==> src/rtl/rff_bank_arb.sv <==
// Shared register bank written by NREQ requesters through a round-robin arbiter,
// with a sequencer that zeroes the bank one entry per cycle on request.
module rff_bank_arb #(
  parameter  int NREQ  = 4,
  parameter  int DW    = 8,
  parameter  int DEPTH = 4,
  localparam int AW    = (DEPTH > 2) ? $clog2(DEPTH) : 1
) (
  input  logic                 clk,
  input  logic                 reset,
  input  logic [NREQ-1:0]      req,
  input  logic [NREQ*AW-1:0]   wr_addr,
  input  logic [NREQ*DW-1:0]   wr_data,
  output logic [NREQ-1:0]      gnt,
  input  logic                 clr_req,
  output logic                 clr_busy,
  output logic                 clr_done,
  input  logic [AW-1:0]        rd_addr,
  output logic [DW-1:0]        rd_data,
  output logic [1:0]           dbg_state
);

  localparam int PW = (NREQ > 2) ? $clog2(NREQ) : 1;

  typedef enum logic [1:0] {
    ST_IDLE  = 2'd0,
    ST_CLEAR = 2'd1,
    ST_DONE  = 2'd2
  } state_e;

  state_e          state_q, state_d;
  logic [AW-1:0]   cnt_q, cnt_d;
  logic [PW-1:0]   rr_ptr_q, rr_ptr_d;
  logic [DW-1:0]   bank_q [DEPTH];
  logic [DW-1:0]   bank_d [DEPTH];
  logic            clr_busy_q, clr_busy_d;
  logic            clr_done_q, clr_done_d;

  logic            arb_en;
  logic            found;
  logic [PW-1:0]   winner;
  logic [AW-1:0]   win_addr;
  logic [DW-1:0]   win_data;

  // Handshake: gnt[i] is combinational from req and rr_ptr; the write of
  // requester i happens at the rising edge where gnt[i]=1. A requester keeps
  // its wr_addr/wr_data stable while req[i]=1 until that edge, and may drop
  // req[i] at any time without penalty.
  always_comb begin
    int idx;
    found = 1'b0;
    winner = '0;
    idx = 0;
    for (int k = 0; k < NREQ; k++) begin
      idx = int'(rr_ptr_q) + k;
      if (idx >= NREQ) idx = idx - NREQ;
      if (!found && req[idx]) begin
        found  = 1'b1;
        winner = PW'(idx);
      end
    end
  end

  assign win_addr = wr_addr[int'(winner)*AW +: AW];
  assign win_data = wr_data[int'(winner)*DW +: DW];

  // Grants are held off while in reset so no requester sees a phantom grant.
  assign arb_en = (state_q == ST_IDLE) && !clr_req && !reset;

  always_comb begin
    gnt = '0;
    if (arb_en && found) gnt[winner] = 1'b1;
  end

  always_comb begin
    state_d  = state_q;
    cnt_d    = cnt_q;
    rr_ptr_d = rr_ptr_q;
    bank_d   = bank_q;
    case (state_q)
      ST_IDLE: begin
        if (clr_req) begin
          state_d = ST_CLEAR;
          cnt_d   = '0;
        end else if (found) begin
          rr_ptr_d = (int'(winner) == NREQ - 1) ? '0 : winner + 1'b1;
          // Out-of-range addresses match no entry, so the write is dropped.
          for (int e = 0; e < DEPTH; e++) begin
            if (int'(win_addr) == e) bank_d[e] = win_data;
          end
        end
      end
      ST_CLEAR: begin
        for (int e = 0; e < DEPTH; e++) begin
          if (int'(cnt_q) == e) bank_d[e] = '0;
        end
        if (int'(cnt_q) == DEPTH - 1) state_d = ST_DONE;
        else cnt_d = cnt_q + 1'b1;
      end
      ST_DONE: state_d = ST_IDLE;
      default: state_d = ST_IDLE;
    endcase
    clr_busy_d = (state_d == ST_CLEAR);
    clr_done_d = (state_d == ST_DONE);
  end

  always_ff @(posedge clk or posedge reset) begin
    if (reset) begin
      state_q    <= ST_IDLE;
      cnt_q      <= '0;
      rr_ptr_q   <= '0;
      bank_q     <= '{default: '0};
      clr_busy_q <= 1'b0;
      clr_done_q <= 1'b0;
    end else begin
      state_q    <= state_d;
      cnt_q      <= cnt_d;
      rr_ptr_q   <= rr_ptr_d;
      bank_q     <= bank_d;
      clr_busy_q <= clr_busy_d;
      clr_done_q <= clr_done_d;
    end
  end

  always_comb begin
    rd_data = '0;
    for (int e = 0; e < DEPTH; e++) begin
      if (int'(rd_addr) == e) rd_data = bank_q[e];
    end
  end

  assign clr_busy  = clr_busy_q;
  assign clr_done  = clr_done_q;
  assign dbg_state = state_q;

endmodule
==> config.mk <==
export PLATFORM = asap7
export DESIGN_NAME = rff_bank_arb
export DESIGN_NICKNAME = d
export VERILOG_FILES = /design/src/rtl/rff_bank_arb.sv
export SDC_FILE = /design/constraint.sdc
export NUM_CORES = 1
export LEC_CHECK = 0
export ABC_AREA = 0
export BUFFER_PORTS_ARGS = -buffer_cell BUFx2_ASAP7_75t_R
export CAP_MARGIN = 0
export CORE_MARGIN = 2
export CORE_UTILIZATION = 38
export CORNER = TC
export CTS_CLUSTER_SIZE = 28
export DETAILED_ROUTE_END_ITERATION = 6
export SLEW_MARGIN = 0
export SYNTH_ARGS = -nofsm -noshare
export SYNTH_HDL_FRONTEND = slang
export SYNTH_SLANG_ARGS = --single-unit
==> constraint.sdc <==
# times in ps, capacitances in fF
create_clock -name clk -period 440 [get_ports clk]
set_input_delay 44 -clock clk [delete_from_list [all_inputs] [get_ports clk]]
set_output_delay 44 -clock clk [all_outputs]
set_load 2 [all_outputs]
# Word level (Yosys, flattened, before mapping)
# Index checks and enable logic that the tools add are counted.
totals:
  ff_bits: 40
  word_cells: 128
  out_inout_bits: 16
op_classes:
  mux: 49
  n_eq_ne: 25
  order_cmp: 10
  add_sub_neg: 9
  shift: 2
  n_bitwise: 1
  reduce_logical: 23
op_table:
  columns: ["op", "count"]
  rows:
  - ["32-bit two-way mux", 6]
  - ["32-bit by 4-bit < comparator with 1-bit output (second input constant)", 4]
  - ["8-bit two-way mux", 12]
  - ["32-bit case mux with 2 select lines", 1]
  - ["32-bit by 6-bit indexed part select with 8-bit output", 1]
  - ["5-bit AND reduction", 4]
  - ["2-bit two-way mux", 9]
  - ["2-bit != test (second input constant)", 8]
  - ["2-bit == test (second input constant)", 7]
  - ["1-bit two-way mux", 13]
  - ["2-bit by 1-bit == test with 1-bit output (second input constant)", 6]
  - ["3-bit by 3-bit subtractor with 4-bit output (second input constant)", 3]
  - ["3-bit >= comparator (second input constant)", 3]
  - ["1-bit binary-select mux with 2-bit select", 4]
  - ["2-bit logical NOT", 4]
  - ["2-bit by 1-bit != test with 1-bit output (second input constant)", 4]
  - ["2-bit case mux with 2 select lines", 2]
  - ["8-bit by 4-bit indexed part select with 2-bit output", 1]
  - ["1-bit logical AND", 7]
  - ["2-bit by 2-bit adder with 3-bit output (second input constant)", 2]
  - ["3-bit AND reduction", 2]
  - ["1-bit logical NOT", 5]
  - ["2-bit by 1-bit adder with 2-bit output (second input constant)", 2]
  - ["4-bit two-way mux", 1]
  - ["other kinds (8)", 8]

# Depth between registers and ports, before layout
# Gate-level depths: netlist (run 1).
depth:
  word_depth: 21
  ltp_mapped: 9

# Least setup slack after synthesis (run 1)
# Ideal clock, no wire load.
synth_path:
  path_kind: "reg-to-reg"
  startpoint: "reg rr_ptr_q[0]"
  endpoint: "reg bank_q[16] in the netlist's numbering"
  required_time_ps: 421.1
  arrival_ps: 311.5
  n_path_buf: 2
  setup_slack_ps: 109.6
  stages_incl_launch_ff: 9
  setup_ps: 18.9
  cell_sequence: "DFFASRHQNx1 > AOI221x1 > BUFx3 > OA211x2 > AO211x2 > AO211x2 > BUFx6f > AOI21x1 > OA21x2"
synth_between:
  elab_chain_cells: 20
  word_cells_on_any_way: 51
  classes_between: "add/sub: 7; order compare: 4; eq/ne: 3; shift: 2; mux: 28; reduce/logical: 7"
synth_lines:
  columns: ["element", "line_no", "rtl"]
  rows:
  - ["start: declaration", "33", "logic [PW-1:0] rr_ptr_q, rr_ptr_d;"]
  - ["start signal: assignment", "118", "rr_ptr_q <= rr_ptr_d;"]
  - ["branches (longest 20 deep; another with 3-bit by 3-bit subtractor with 4-bit output)", null, null]
  - ["end signal: assignment", "119", "bank_q <= bank_d;"]
  - ["end: declaration", "34", "logic [DW-1:0] bank_q [DEPTH];"]
# Parallel ways; which one is timed is not known. The select of a mux whose other input is x is not followed.
# A chain may end at the register's enable or synchronous reset.

==> impl_metrics.env, run 1 <==
export IMPL_place_inst=463
export IMPL_dieHeight_um=14.4
export IMPL_synth_seq_area_share=0.350
export IMPL_grt_util_all_layers=0.0569
export IMPL_crit_path_max_incr_delay_ps=86
export IMPL_htree_levels=2
export IMPL_outcome="finished clean"
export IMPL_synth_ff_type="DFFASRHQNx1"
export IMPL_crit_chain="AND2x2 -> AND3x1 -> INVx1 -> OR4x1 -> INVx1 -> BUFx2"
export IMPL_finalSetupTns_ps=0
export IMPL_yosys_area_top_type="DFFASRHQNx1"
export IMPL_grt_overflow_total=0
export IMPL_cap_violations=0
export IMPL_critPathRequiredTime_ps=396
export IMPL_top_layer_used="M5"
export IMPL_start_util=0.400
export IMPL_die_area_um2=208
export IMPL_synth_comb_area_leader="compound AO/OA/AOI/OAI gates"
export IMPL_ys_async_sr_fraction=1.00
export IMPL_synth_xor_area_frac=0.00389
export IMPL_p_leak_nw=31.9
export IMPL_die_w_um=14.4
export IMPL_ctsHoldBuffers=0
export IMPL_place_congestion=0.567
export IMPL_num_vias=3289
export IMPL_power_density_nw_per_um2=13900
export IMPL_synth_simple_area_share=0.114
export IMPL_avgRoutedWirePerCell_um=2.12
export IMPL_hpwl_um=800
export IMPL_via_per_inst=6.98
export IMPL_mappedNetlistArea_um2=41.2
export IMPL_wl_m4_um=133
export IMPL_max_clock_path_buffers=2
export IMPL_relSlewSlack=0.516
export IMPL_yosys_top_cells_area="DFFASRHQNx1 (35%), OA211x2 (11%), AO21x1 (7.9%), AO211x2 (7.4%), INVx1 (4.7%)"
export IMPL_crit_arrival_ps=342
export IMPL_worst_path_most_repeated_cell="INVx1"
export IMPL_synth_compound_area_share=0.436
export IMPL_yosys_area_top_type_share=0.350
export IMPL_min_period_over_period=0.878
export IMPL_hold_violations=0
export IMPL_cp_slowest_cell="DFFASRHQNx1"
export IMPL_post_cts_resized=0
export IMPL_start_kind="flip-flop"
export IMPL_peakVddDrop_mv=3.26
export IMPL_grt_pass1_vias=2998
export IMPL_clock_skew_final_ps=4.45
export IMPL_root_buffer="BUFx2"
export IMPL_coreArea_um2=103
export IMPL_fin_util=0.473
export IMPL_final_nets=445
export IMPL_cp_end_kind="primary output"
export IMPL_reg2reg_setup_slack_ps=57
export IMPL_pin_count=65
export IMPL_num_rows=37
export IMPL_cp_top_family="simple AND/OR/NAND/NOR gates"
export IMPL_synth_most_common_cell="INVx1"
export IMPL_stdcell_count=471
export IMPL_clkLatencyLatePin_ps=54
export IMPL_cp_max_fo=10
export IMPL_synth_warnings=1
export IMPL_synth_seq_cells=38
export IMPL_worst_pin_slew_ps=155
export IMPL_fin_crit_ps=386
export IMPL_yosysUniqueCellTypes=32
export IMPL_syn_inst=305
export IMPL_cts_made_buffers=5
export IMPL_synth_commonest_cells="INVx1 (44), OA211x2 (39), DFFASRHQNx1 (38)"
export IMPL_postSynthAreaPerCell_um2=0.135
export IMPL_clkTransAtPathRegs_ps=37
export IMPL_m2Wirelength_um=372
export IMPL_drc=0
export IMPL_final_layout_size_suffix_gt1_frac=0.421
export IMPL_setup_viol=0
export IMPL_yosys_area_share_adder=0
export IMPL_synthToLayoutAreaGrowth_pct=18.4
export IMPL_finalPower_uw=679
export IMPL_rsz0062_at_grt="false"
export IMPL_slew_viol_final=0
export IMPL_cts_setup_buffers=0
export IMPL_clock_sinks=38
export IMPL_drtIter0Drc=95
export IMPL_grt_max_degree=33
export IMPL_portBuffers=64
export IMPL_first_pass_iters=4
export IMPL_wl_m3_um=468
export IMPL_diodes=0
export IMPL_path_class="reg2out"
export IMPL_routed_wirelength_um=998
export IMPL_hold_class="in2reg"
export IMPL_max_freq_mhz=2590
export IMPL_critical_path_buf_inv_count=3
export IMPL_ant_nets=0
export IMPL_grt_pass1_wl_um=1560
export IMPL_cts_tree="done"
-- final timing paths --
path / start / endpoint / cells past startpoint
setup / recovery: clr_done / gnt[1] / 6
hold reg to reg: cnt_q[0] / cnt_q[0] / 1
hold / removal: clr_req / clr_busy / 2
setup reg to reg: rr_ptr_q[0] / bank_q[13] / 6
min in group asynchronous: reset / rr_ptr_q[0] / 2
max in group asynchronous: reset / bank_q[18] / 3
-- state kept, by name (all words and copies together) (netlist names) --
name	cells
clr_busy	1
bank_q	32
clr_done	1
cnt_q	2
rr_ptr_q	2
-- cells by family (layout without fill, tap and decap cells) --
logic type             Yosys count  after routing
AO/OA/AOI/OAI                  146            146
XOR/XNOR                         1              1
buffers and inverters           67            122
flip-flops                      38             38
other                            1             38
AND/OR/NAND/NOR                 52             52
-- metrics by stage --
step                hold WS [ps]  setup WS, ps  instance area [um^2]
floorplan                   65.2           110                  42.8
global placement            70.2          66.5                  48.1
finish                      17.7          53.8                  48.8
detailed placement          70.4          64.4                  48.1
global route                13.3          34.3                  48.8
CTS                         16.3          52.1                  48.8
-- layer usage --
| metal | track usage | vias to the layer above |
|---|---|---|
| M7 | 0 | - |
| M6 | 0 | 0 |
| M5 | 0.0138 | 0 |
| M4 | 0.0321 | 25 |
| M3 | 0.110 | 209 |
| M2 | 0.122 | 1787 |
| M1 | - | 1268 |
-- report_power, final --
part	internal [mW]	leakage (nW)	switching, mW
Combinational	0.203	24.8	0.227
Clock	0.0211	0.733	0.0357
Sequential	0.163	6.39	0.0287
-- cell usage in the layout, fill, tap and decap left out, drive strengths merged --
| cell type | instances |
|---|---|
| AOI211 | 2 |
| AND4 | 3 |
| INV | 47 |
| NAND3 | 1 |
| OA21 | 14 |
| NOR2 | 8 |
| OR3 | 6 |
| AO21 | 38 |
| AOI221 | 1 |
| BUF | 75 |
| AO221 | 10 |
| AO32 | 16 |
| OA211 | 39 |
| AOI21 | 2 |
| NAND2 | 17 |
| XNOR2 | 1 |
| DFFASRHQN | 38 |
| AND3 | 1 |
| AO211 | 13 |
| OR2 | 1 |
| OR4 | 1 |
| AND2 | 14 |
| TIEHI | 38 |
| AO22 | 8 |
| OAI21 | 3 |
-- worst reg2reg max path, delay by kind of cell, from the launching register on --
kind / cells / stage delay (ps)
AOI/OAI and AO/OA: 5 / 267
DFF: 1 / 82
and+or+nand+nor: 1 / 32
-- layout make-up --
| cell class | count | area, um^2 |
|---|---|---|
| Timing Repair Buffer | 69 | 5.10 |
| Multi-Input combinational cell | 199 | 22.8 |
| Sequential cell | 38 | 14.4 |
| Fill cell | 611 | 54.3 |
| Clock inverter | 2 | 0.146 |
| Inverter | 45 | 1.98 |
| Tap cell | 74 | 2.16 |
| Clock buffer | 6 | 0.539 |
| Tie cell | 38 | 1.66 |
No activity file was read; power rests on OpenSTA's default activity.
==> inputs of run 2 (changes only) <==
==> constraint.sdc (replaced) <==
# times in ps, capacitances in fF
create_clock -name clk -period 440 [get_ports clk]
set_input_delay 66 -clock clk [delete_from_list [all_inputs] [get_ports clk]]
set_output_delay 66 -clock clk [all_outputs]
set_load 2 [all_outputs]
==> run 2 against run 1 <==
  * Register-to-register slack hardly changed
  * Critical path depth stayed put
  * Non-clock buffer count stayed put
  * Count of clock-buffer cells in the layout is 1 higher
  * Combinational power hardly changed
  * Via count is 0.43% lower
  * Fmax is 3.5% lower
  * Critical endpoint unchanged
  * Highest routed layer unchanged
  * Wire length is 2.2% lower
  * Core utilization is 0.099 points lower
  * Sequential power hardly changed
==> impl_metrics.env, run 2 (same netlist as run 1, synthesis figures left out) <==
export IMPL_hpwl_um=782
export IMPL_grt_util_all_layers=0.0563
export IMPL_setup_viol=0
export IMPL_final_cell_mix="BUFx2 (71), INVx1 (44), OA211x2 (39)"
export IMPL_p_leak_nw=31.7
export IMPL_grt_pass1_vias=3018
export IMPL_rsz0062_at_grt="false"
export IMPL_cts_setup_buffers=0
export IMPL_hold_end="clr_busy"
export IMPL_place_inst=463
export IMPL_peakVddDrop_mv=3.60
export IMPL_grt_pass1_wl_um=1560
export IMPL_outcome="finished clean"
export IMPL_power_density_nw_per_um2=13700
export IMPL_min_from="clr_req"
export IMPL_final_nets=445
export IMPL_final_common_cell="BUFx2"
export IMPL_cp_end_kind="primary output"
export IMPL_cts_tree="done"
export IMPL_top_regs="bank_q (32), cnt_q (2), rr_ptr_q (2)"
export IMPL_portBuffers=64
export IMPL_relSlewSlack=0.575
export IMPL_max_freq_mhz=2500
export IMPL_crit_chain="AND2x2 -> AND3x1 -> INVx1 -> OR4x1 -> INVx1 -> BUFx2"
export IMPL_cp_max_fo=10
export IMPL_largest_reg_flops=32
export IMPL_placed_cell_area_um2=48.1
export IMPL_clock_sinks=38
export IMPL_ant_nets=0
export IMPL_start_util=0.400
export IMPL_critPathRequiredTime_ps=374
export IMPL_min_period_over_period=0.909
export IMPL_ctsHoldBuffers=0
export IMPL_die_w_um=14.4
export IMPL_clock_skew_final_ps=6.29
export IMPL_reg2reg_setup_slack_ps=58
export IMPL_grt_max_degree=39
export IMPL_first_pass_iters=4
export IMPL_cap_violations=0
export IMPL_num_rows=37
export IMPL_drtIter0Drc=70
export IMPL_hold_depth=2
export IMPL_crit_path_max_incr_delay_ps=83
export IMPL_sw_frac_of_total=0.427
export IMPL_grt_overflow_total=0
export IMPL_root_buffer="BUFx2"
export IMPL_r2r_start="rr_ptr_q[0]"
export IMPL_clkTransAtPathRegs_ps=36
export IMPL_hold_violations=0
export IMPL_worst_pin_slew_ps=136
export IMPL_post_cts_resized=0
export IMPL_critical_path_buf_inv_count=3
export IMPL_p_comb_frac=0.638
export IMPL_start_kind="flip-flop"
export IMPL_num_vias=3275
export IMPL_cp_slowest_cell="DFFASRHQNx1"
export IMPL_die_area_um2=208
export IMPL_cts_made_buffers=5
export IMPL_place_congestion=0.556
export IMPL_stdcell_area_um2=48.7
export IMPL_worstRegToRegCells=6
export IMPL_fin_crit_ps=400
export IMPL_max_clock_path_buffers=2
export IMPL_fin_util=0.472
export IMPL_crit_arrival_ps=334
export IMPL_htree_levels=2
export IMPL_coreArea_um2=103
export IMPL_netSwitchingPower_uw=286
export IMPL_pwr_share_clk=0.075
export IMPL_synthToLayoutAreaGrowth_pct=18.2
export IMPL_dieHeight_um=14.4
export IMPL_crit_path_start="clr_done"
export IMPL_worst_path_most_repeated_cell="INVx1"
export IMPL_hold_class="in2reg"
export IMPL_slew_viol_final=0
export IMPL_pin_count=65
export IMPL_finalPower_uw=669
export IMPL_regMostFlops="bank_q"
export IMPL_diodes=0
export IMPL_finalSetupTns_ps=0
export IMPL_stdcell_count=471
export IMPL_avgRoutedWirePerCell_um=2.07
export IMPL_p_seq_frac=0.286
export IMPL_drc=0
export IMPL_final_layout_size_suffix_gt1_frac=0.421
export IMPL_routed_wirelength_um=976
export IMPL_timing_rr_end="bank_q[11]"
export IMPL_internal_power_uw=383
export IMPL_clkLatencyLatePin_ps=53
export IMPL_cp_top_family="simple AND/OR/NAND/NOR gates"
export IMPL_via_per_inst=6.95
export IMPL_path_class="reg2out"
==> run 2: worst max path at each step <==
stage / to / slack [ps] / cells past startpoint
final: gnt[1] / 40 / 6
after global routing: gnt[1] / 23 / 6
after detailed placement: bank_q[11] / 53 / 9
after CTS: gnt[1] / 39 / 6
after floorplan: bank_q[16] / 110 / 8
after global placement: bank_q[10] / 57 / 9
==> run 2: layer usage <==
metal  GRT usage  vias up  routed length, um  share of wire
M1             -     1268                  -              -
M2         0.123     1782                367           0.38
M3         0.107      200                447           0.46
M4        0.0330       25                137           0.14
M5        0.0125        0                 23          0.024
M6             0        0                  0              0
M7             0        -                  0              0
==> run 2: per-stage QoR <==
stage / hold slack [ps] / setup slack (ps)
after CTS: 39.1 / 38.6
final: 39.7 / 39.9
after global placement: 70.7 / 56.8
after floorplan: 65.2 / 110
after detailed placement: 70.5 / 52.8
after global routing: 37.7 / 23.0
==> run 2: final cells by class <==
type,count,area (um^2)
inverters,45,1.98
tie cells,38,1.66
multi-input cells,199,22.8
clock inverters,1,0.0729
fillers,610,54.4
clock buffers,7,0.510
well taps,74,2.16
repair buffers,69,5.10
flip-flops and latches,38,14.4
==> run 2: power groups by stage <==
| stage | Sequential [mW] | Combinational [mW] | Clock [mW] |
|---|---|---|---|
| 3_3_place_gp | 0.195 | 0.426 | 0 |
| 4_1_cts | 0.192 | 0.429 | 0.0511 |
| 5_1_grt | 0.194 | 0.453 | 0.0536 |
| 3_5_place_dp | 0.195 | 0.428 | 0 |
| 2_1_floorplan | 0.191 | 0.391 | 0 |
| 6_report | 0.192 | 0.427 | 0.0504 |
==> inputs of run 3 (changes only) <==
--- a/config.mk
+++ b/config.mk
@@ -13,6 +13,7 @@
 export CORNER = TC
 export CTS_CLUSTER_SIZE = 28
 export DETAILED_ROUTE_END_ITERATION = 6
+export PLACE_DENSITY = 0.68
 export SLEW_MARGIN = 0
 export SYNTH_ARGS = -nofsm -noshare
 export SYNTH_HDL_FRONTEND = slang
==> run 3 against run 2 <==
  * Clock skew shrank 1.8 ps
  * Sequential power is essentially flat
  * Count of clock-buffer cells in the layout is the same
  * Wire length grew 5.3%
  * Fmax shrank 4.9%
  * Via count grew 3.8%
  * Combinational power grew 3%
  * Sequential share of layout area shrank 0.24 points
  * Clock power shrank 6.2%
  * Core utilization grew 0.38 points
  * Critical endpoint is now gnt[2]
  * Highest routed layer unchanged
==> impl_metrics.env, run 3 (same netlist as run 1, synthesis figures left out) <==
export IMPL_outcome="finished clean"
export IMPL_die_w_um=14.4
export IMPL_grt_util_all_layers=0.0560
export IMPL_min_period_over_period=0.957
export IMPL_grt_overflow_total=0
export IMPL_pwr_share_clk=0.070
export IMPL_diodes=0
export IMPL_setup_slack_ps=19.1
export IMPL_drc=0
export IMPL_routed_wirelength_um=1030
export IMPL_final_fill_count=547
export IMPL_top_regs="bank_q (32), cnt_q (2), rr_ptr_q (2)"
export IMPL_place_congestion=0.572
export IMPL_crit_arrival_ps=355
export IMPL_preCtsSetupSlack_ps=48.8
export IMPL_first_pass_iters=4
export IMPL_max_freq_mhz=2380
export IMPL_regMostFlops="bank_q"
export IMPL_num_rows=37
export IMPL_worst_pin_slew_ps=140
export IMPL_p_comb_frac=0.648
export IMPL_internal_power_uw=389
export IMPL_largest_reg_flops=32
export IMPL_root_buffer="BUFx2"
export IMPL_grt_max_degree=39
export IMPL_r2r_start="rr_ptr_q[0]"
export IMPL_cp_end_kind="primary output"
export IMPL_cts_made_buffers=5
export IMPL_pin_count=65
export IMPL_final_common_cell="BUFx2"
export IMPL_die_area_um2=208
export IMPL_power_density_nw_per_um2=13900
export IMPL_p_seq_frac=0.283
export IMPL_fin_util=0.476
export IMPL_clkLatencyLatePin_ps=52
export IMPL_finalPower_uw=680
export IMPL_worstRegToRegCells=8
export IMPL_critPathRequiredTime_ps=374
export IMPL_cap_violations=0
export IMPL_peakVddDrop_mv=3.23
export IMPL_fin_crit_ps=421
export IMPL_reg2reg_setup_slack_ps=46
export IMPL_synthToLayoutAreaGrowth_pct=19.2
export IMPL_final_nets=450
export IMPL_p_leak_nw=32.2
export IMPL_htree_levels=2
export IMPL_clock_sinks=38
export IMPL_avgRoutedWirePerCell_um=2.16
export IMPL_sw_frac_of_total=0.428
export IMPL_num_vias=3398
export IMPL_hpwl_um=789
export IMPL_cp_endpoint="gnt[2]"
export IMPL_netSwitchingPower_uw=291
export IMPL_hold_class="in2reg"
export IMPL_rsz0062_at_grt="false"
export IMPL_drtIter0Drc=121
export IMPL_path_class="reg2out"
export IMPL_clock_skew_final_ps=4.50
export IMPL_cts_tree="done"
export IMPL_hold_violations=0
export IMPL_crit_path_start="rr_ptr_q[0]"
export IMPL_start_kind="flip-flop"
export IMPL_setup_viol=0
export IMPL_finalSetupTns_ps=0
export IMPL_via_per_inst=7.15
export IMPL_grt_pass1_vias=2974
export IMPL_dieHeight_um=14.4
export IMPL_max_clock_path_buffers=2
export IMPL_final_cell_mix="BUFx2 (71), INVx1 (44), OA211x2 (40)"
export IMPL_start_util=0.400
export IMPL_cp_max_fo=20
export IMPL_ant_nets=0
export IMPL_clkTransAtPathRegs_ps=32
export IMPL_coreArea_um2=103
export IMPL_slew_viol_final=0
export IMPL_grt_pass1_wl_um=1540
export IMPL_relSlewSlack=0.563
export IMPL_final_layout_size_suffix_gt1_frac=0.426
export IMPL_timing_rr_end="bank_q[10]"
export IMPL_ctsHoldBuffers=0
export IMPL_portBuffers=64
==> run 3: changes by cell type in the layout (fill, tap and decap cells not counted), sizes merged <==
| cell | delta |
|---|---|
| OA211 | +1 |
| INV | -1 |
| BUF | +4 |
==> run 3: worst min path at each step <==
stage               startpoint  endpoint  slack, ps  cells past startpoint
floorplan             cnt_q[0]  cnt_q[0]         65                      1
global placement      cnt_q[0]  cnt_q[0]         68                      1
detailed placement    cnt_q[0]  cnt_q[0]         71                      1
CTS                    clr_req  clr_busy         41                      2
global route           clr_req  clr_busy         38                      2
finish                 clr_req  clr_busy         42                      2
==> run 3: power groups by stage <==
stage / registers (mW) / logic [mW] / clock network (mW)
after global routing: 0.195 / 0.463 / 0.0497
final: 0.192 / 0.441 / 0.0473
after floorplan: 0.191 / 0.391 / 0
after detailed placement: 0.196 / 0.428 / 0
after CTS: 0.193 / 0.430 / 0.0473
after global placement: 0.195 / 0.424 / 0
==> run 3: layout make-up <==
| class | count | area (um^2) | share of cell area |
|---|---|---|---|
| clock buffer | 7 | 0.510 | 0.0104 |
| inverter | 45 | 1.98 | 0.0404 |
| multi-input combinational | 200 | 22.9 | 0.467 |
| sequential | 38 | 14.4 | 0.294 |
| tap | 74 | 2.16 | 0.0440 |
| tie | 38 | 1.66 | 0.0339 |
| timing repair buffer | 73 | 5.45 | 0.111 |
==> run 3: per-stage QoR <==
step / instance area (um^2) / hold WS, ps / instances
6_report: 49.1 / 42.5 / 475
5_1_grt: 49.1 / 38.0 / 475
4_1_cts: 48.6 / 40.9 / 470
3_5_place_dp: 48.0 / 70.7 / 462
3_3_place_gp: 48.0 / 68.4 / 462
2_1_floorplan: 42.8 / 65.2 / 342
==> run 3: worst max-delay path, cell delays in order (launching register included) <==
cell and delay, ps:
DFFASRHQNx1 80, BUFx3 27, AOI221x1 43, OAI21x1 45, BUFx3 44, AND4x1 37, BUFx2 24
==> run 3: repair_timing <==
action / 4_1_cts / 5_1_grt
setup buffers: 1 / 4
cloned: 0 / 1
pin swaps: 0 / 2
setup endpoints to repair: 1 / 3
gates resized for setup: 0 / 0
==> run 3: routing by layer <==
layer,GRT usage,routed length [um]
M2,0.127,384
M4,0.0366,156
M3,0.100,466
M6,0,0
M7,0,0
M5,0.0119,21
